$ cat src/rtl/nrzi_rx_deframer_if.sv
// nrzi_rx_deframer_if: line-side inputs and byte-side outputs of the NRZI receive deframer.
interface nrzi_rx_deframer_if;
  logic in;
  logic bit_en;
  logic rx_active;
  logic [7:0] data_out;
  logic data_valid;
  logic in_frame;
  logic stuff_err;
  modport master (output in, bit_en, rx_active, input data_out, data_valid, in_frame, stuff_err);
  modport slave (input in, bit_en, rx_active, output data_out, data_valid, in_frame, stuff_err);
endinterface

$ cat src/rtl/nrzi_rx_deframer.sv
// nrzi_rx_deframer: NRZI decode, sync hunt, zero-unstuffing and LSB-first byte assembly.
module nrzi_rx_deframer #(
  parameter logic [7:0] SYNC_PATTERN = 8'h80,
  parameter int STUFF_LEN = 6
) (
  input logic clk,
  input logic areset,
  nrzi_rx_deframer_if.slave bus
);
  typedef enum logic {HUNT, DATA} state_t;
  localparam logic [2:0] STUFF = 3'(STUFF_LEN);
  state_t state;
  logic prev_line;
  logic [7:0] window, shift_reg;
  logic [2:0] ones_cnt, bit_cnt;
  logic dbit;
  logic [7:0] win_nxt, byte_nxt;
  assign dbit = bus.in == prev_line;
  assign win_nxt = {dbit, window[7:1]};
  assign byte_nxt = {dbit, shift_reg[7:1]};
  always_ff @(posedge clk or posedge areset)
    if (areset) begin
      state <= HUNT;
      prev_line <= 1'b1;
      window <= '0;
      shift_reg <= '0;
      ones_cnt <= '0;
      bit_cnt <= '0;
      bus.data_out <= '0;
      bus.data_valid <= 1'b0;
      bus.in_frame <= 1'b0;
      bus.stuff_err <= 1'b0;
    end else begin
      bus.data_valid <= 1'b0;
      bus.stuff_err <= 1'b0;
      if (!bus.rx_active) begin
        state <= HUNT;
        bus.in_frame <= 1'b0;
        prev_line <= 1'b1;
        window <= '0;
        shift_reg <= '0;
        ones_cnt <= '0;
        bit_cnt <= '0;
      end else if (bus.bit_en) begin
        prev_line <= bus.in;
        if (state == HUNT) begin
          window <= win_nxt;
          if (win_nxt == SYNC_PATTERN) begin
            state <= DATA;
            bus.in_frame <= 1'b1;
            bit_cnt <= '0;
            ones_cnt <= 3'd1;
          end
        end else if (ones_cnt == STUFF) begin
          // a 1 where a stuffed 0 was required kills the frame
          if (dbit) begin
            bus.stuff_err <= 1'b1;
            state <= HUNT;
            bus.in_frame <= 1'b0;
            window <= '0;
            shift_reg <= '0;
            ones_cnt <= '0;
            bit_cnt <= '0;
          end else
            ones_cnt <= '0;
        end else begin
          shift_reg <= byte_nxt;
          ones_cnt <= dbit ? ones_cnt + 3'd1 : 3'd0;
          bit_cnt <= bit_cnt + 3'd1;
          if (bit_cnt == 3'd7) begin
            bus.data_out <= byte_nxt;
            bus.data_valid <= 1'b1;
          end
        end
      end
    end
endmodule

$ cat src/flat_wrapper.sv
// flat-port wrapper written by rule: the top's interface ports become plain ports
module nrzi_rx_deframer_flat 
#(
  parameter logic [7:0] SYNC_PATTERN = 8'h80,
  parameter int STUFF_LEN = 6
)
  (clk, areset, bus_in, bus_bit_en, bus_rx_active, bus_data_out, bus_data_valid, bus_in_frame, bus_stuff_err);
  nrzi_rx_deframer_if bus_i ();
  input logic clk;
  input logic areset;
  input wire logic [$bits(bus_i.in)-1:0] bus_in;
  input wire logic [$bits(bus_i.bit_en)-1:0] bus_bit_en;
  input wire logic [$bits(bus_i.rx_active)-1:0] bus_rx_active;
  output wire logic [$bits(bus_i.data_out)-1:0] bus_data_out;
  output wire logic [$bits(bus_i.data_valid)-1:0] bus_data_valid;
  output wire logic [$bits(bus_i.in_frame)-1:0] bus_in_frame;
  output wire logic [$bits(bus_i.stuff_err)-1:0] bus_stuff_err;
  assign bus_i.in = bus_in;
  assign bus_i.bit_en = bus_bit_en;
  assign bus_i.rx_active = bus_rx_active;
  assign bus_data_out = bus_i.data_out;
  assign bus_data_valid = bus_i.data_valid;
  assign bus_in_frame = bus_i.in_frame;
  assign bus_stuff_err = bus_i.stuff_err;
  nrzi_rx_deframer #(.SYNC_PATTERN(SYNC_PATTERN), .STUFF_LEN(STUFF_LEN)) u_core (.clk(clk), .areset(areset), .bus(bus_i));
endmodule
$ cat config.mk
export PLATFORM = ihp-sg13g2
export DESIGN_NAME = nrzi_rx_deframer_flat
export DESIGN_NICKNAME = d
export VERILOG_FILES = /design/src/rtl/nrzi_rx_deframer_if.sv /design/src/rtl/nrzi_rx_deframer.sv /design/src/flat_wrapper.sv
export SDC_FILE = /design/constraint.sdc
export NUM_CORES = 1
export LEC_CHECK = 0
export BUFFER_PORTS_ARGS = -buffer_cell sg13g2_buf_2
export CORE_MARGIN = 25
export CORE_UTILIZATION = 42
export CTS_CLUSTER_DIAMETER = 80
export CTS_CLUSTER_SIZE = 7
export DETAILED_ROUTE_END_ITERATION = 10
export GPL_TIMING_DRIVEN = 0
export PLACE_DENSITY_LB_ADDON = 0.1
export SETUP_SLACK_MARGIN = 0.1
export SLEW_MARGIN = 20
export SYNTH_ARGS = -nofsm -noshare
export SYNTH_HDL_FRONTEND = slang
export SYNTH_SLANG_ARGS = --single-unit
$ cat constraint.sdc
create_clock -name clk -period 3.2 [get_ports clk]
set_clock_uncertainty 0.05 [all_clocks]
set_input_delay 0.48 -clock clk [delete_from_list [all_inputs] [get_ports clk]]
set_output_delay 0.48 -clock clk [all_outputs]
set_load 0.03 [all_outputs]
==> impl_results.md <==
* Status: complete, no violations
* Library cells used by synthesis at 27
* Initial Util at between 40% and 50%
* Clk sinks at 33
* RSZ-0062 raised after global routing: false
* Worst-case hold slack at 0.256 ns
* Post-cts resize count at 0
* Well Taps at 0
* Area Growth Syn to Fin at 13.5%
* Yosys top cell by area: dfrbpq_1
* Horizontal die dimension at ~130 µm
* Die H at about 130 µm
* Min-Delay Path Class: register to register
* Slew HR at a little over four fifths
* Number of flip-flops under the largest register name at 8
* Path depth of the worst reg2reg path at 7
* Flop pwr share at 68.1%
* Crit. Startpoint: bus_rx_active
* First-pass GRT wire length at roughly 7900 µm
* Final min period at 1.61 ns
* Drt first pass iters at 4
* Post-CTS Setup Bufs at 0
* Num CTS Buffers at 9
* Routed vias at 1,254
* Initial antenna violation count at 0
* Slew Viols, Final at 0
* Ant diodes at 0
* Largest net degree at the start of global routing at 9
* # fillers at 381
* Setup Viol. Count Final at 0
* YS warnings at 1
* Vias in the first global route at 1,298
* Layout cell share with drive strength beyond 1 at about 15%
* Total grt overflow at 0
* Cell Count, Final, Fillers Out at 205
* PD cells at approximately 260 nW/µm²
* Maxcap violations at 0
* Gr usage total at 4.14%
* Clock root buffer: buf_4
* Worst R2R Setup Slack at 1.65 ns
* Clock share of power at 25.0%
* Beginning of the worst hold path: u_core.shift_reg[2]
* Total Wirelength at 4910 µm
* Skew-Pair Late Insertion Delay at about 0.23 ns
* Max VDD drop at 1.59 mV
* Die Area at 17,500 µm²
* Syn nets at between 150 and 200
* Leakage at 215 nW
* Final ANT Viol Nets at 0
* Area taken by multi-input logic gates at around 1100 µm²
* Avg Inst Size Synth at 17.5 µm²
* Vias per cell at 6.12
* Seq cells post-synth at 33
* Fin Setup TNS at 0 ns
* TritonCTS clock tree: built
* CP Launch Type: input port
* Area share of the largest cell type after synthesis at 56.8%
* Data required time of the worst path at 3.26 ns
* Core region area at 6480 µm²
* Top post-synthesis cells by count: dfrbpq_1 (33), o21ai_1 (23), nand2_1 (18), nand3_1 (18), inv_1 (13)
* Final nets at 205
* Placer Congestion at 0.485
* Hold worst-path end: u_core.shift_reg[1]
* DR WL/cell at about 24 µm
* Port bufs at 15
* Final period util at 50.4%
* Least-Margin Pin Slew at between 0.3 and 0.4 ns
* Bufs on Longest Clock Path at 2
* Ys flop type: dfrbpq_1
* Sw frac at between 15 and 20%
* FF+latch area at around 1600 µm²
* Top-Level Pins at 16
* Inst Count DP at 189
* Worst hold path depth at 2
* Final HPWL DP at 3620 µm
* Clk slew on worst S/H paths at ~0.040 ns
* Area contributors post-synth: dfrbpq_1 (57%), o21ai_1 (7.3%), nand3_1 (5.7%)
* H-tree depth at 3
* Final Hold Viols at 0
* Worst Path Arrival at 1.67 ns
* Sequential-to-total area share from yosys stat at 56.8%
* Top-count cell post-synth: dfrbpq_1
* DR iter-0 viols at 65
* Crit Path Category: input port to register
* FP Rows at 21
* Mapped Area at approximately 2800 µm²
* Pins over their fanout limit at 0
* Setup crit end kind: register
* Achievable Freq at 0.620 GHz
* Worst r2r src: u_core.ones_cnt[1]
* CP Max Fanout at 8
* Post-Syn Instances at about 160
* Comb power frac at approximately 6.9%
* R2R Path End: u_core.bus.data_out[3]
* Switch Pwr at approximately 0.15 mW
* Post-route DRC violation count at 0
* CTS Hold Bufs at 0
* Internal Power at 0.702 mW
## layout make-up
type / instances / share of cell area, %
plain buffers: 8 / 2.64
clock buffers: 9 / 4.04
clock inverters: 7 / 1.18
inverters: 13 / 2.19
multi-input cells: 109 / 33.3
flip-flops and latches: 33 / 50.0
repair buffers: 26 / 6.68
## how the worst max path moves through the flow
stage and end:
3_5_place_dp u_core.bus.data_out[5], 2_1_floorplan u_core.bit_cnt[1], 4_1_cts u_core.bus.data_out[3], 3_3_place_gp u_core.bit_cnt[1], 5_1_grt u_core.bus.data_out[3], 6_report u_core.bus.data_out[3]
## per-stage QoR
stage                     cell area (µm²)  worst slack (ns)  utilization (%)  power, mW
after CTS                            3230              1.59             49.9      0.859
after floorplan                      2850              1.79                -      0.625
after global routing                 3230              1.45             49.9      0.886
final                                3230              1.59             49.9      0.851
after detailed placement             3060              1.36             47.3      0.645
after global placement               2980              1.50             46.1      0.640
## logic make-up after synthesis
logic type / share of synthesized area (%)
and+or+nand+nor: 20.3
AOI/OAI and AO/OA: 10.6
DFF: 56.8
buffers and inverters: 5.48
muxes: 5.80
xor gates and xnor gates: 1.02
## power groups by stage
stage	sequential [mW]	clock [mW]	combinational, mW
floorplan	0.586	0	0.0389
global placement	0.586	0	0.0545
detailed placement	0.586	0	0.0590
CTS	0.579	0.220	0.0591
global route	0.580	0.241	0.0651
finish	0.580	0.213	0.0586
## layout by cell type (no fill, tap or decap), types with 2 or more instances in the layout
cell      instances
nor2_1            9
buf_1            15
buf_4            10
nor2_2            2
and2_1            2
or4_1             2
nand4_1           3
nand3_1          18
buf_2            17
a21oi_1           9
mux2_1            8
nor3_1            4
dfrbpq_1         33
inv_1            20
nand2_1          18
o21ai_1          23
nand2b_1          2
## metal layers
| layer | wire (µm) | track usage, % |
|---|---|---|
| Metal5 | 0 | 0 |
| Metal2 | 2620 | 10.5 |
| Metal4 | 139 | 0.0787 |
| Metal3 | 2150 | 6.47 |
## critical path: stages
cell     delay [ns]
buf_2          0.06
buf_2          0.08
buf_1          0.17
inv_1          0.09
nor2_2         0.17
nand4_1        0.16
buf_4          0.11
buf_1          0.17
mux2_1         0.17
(Power assumes the default switching activity.)
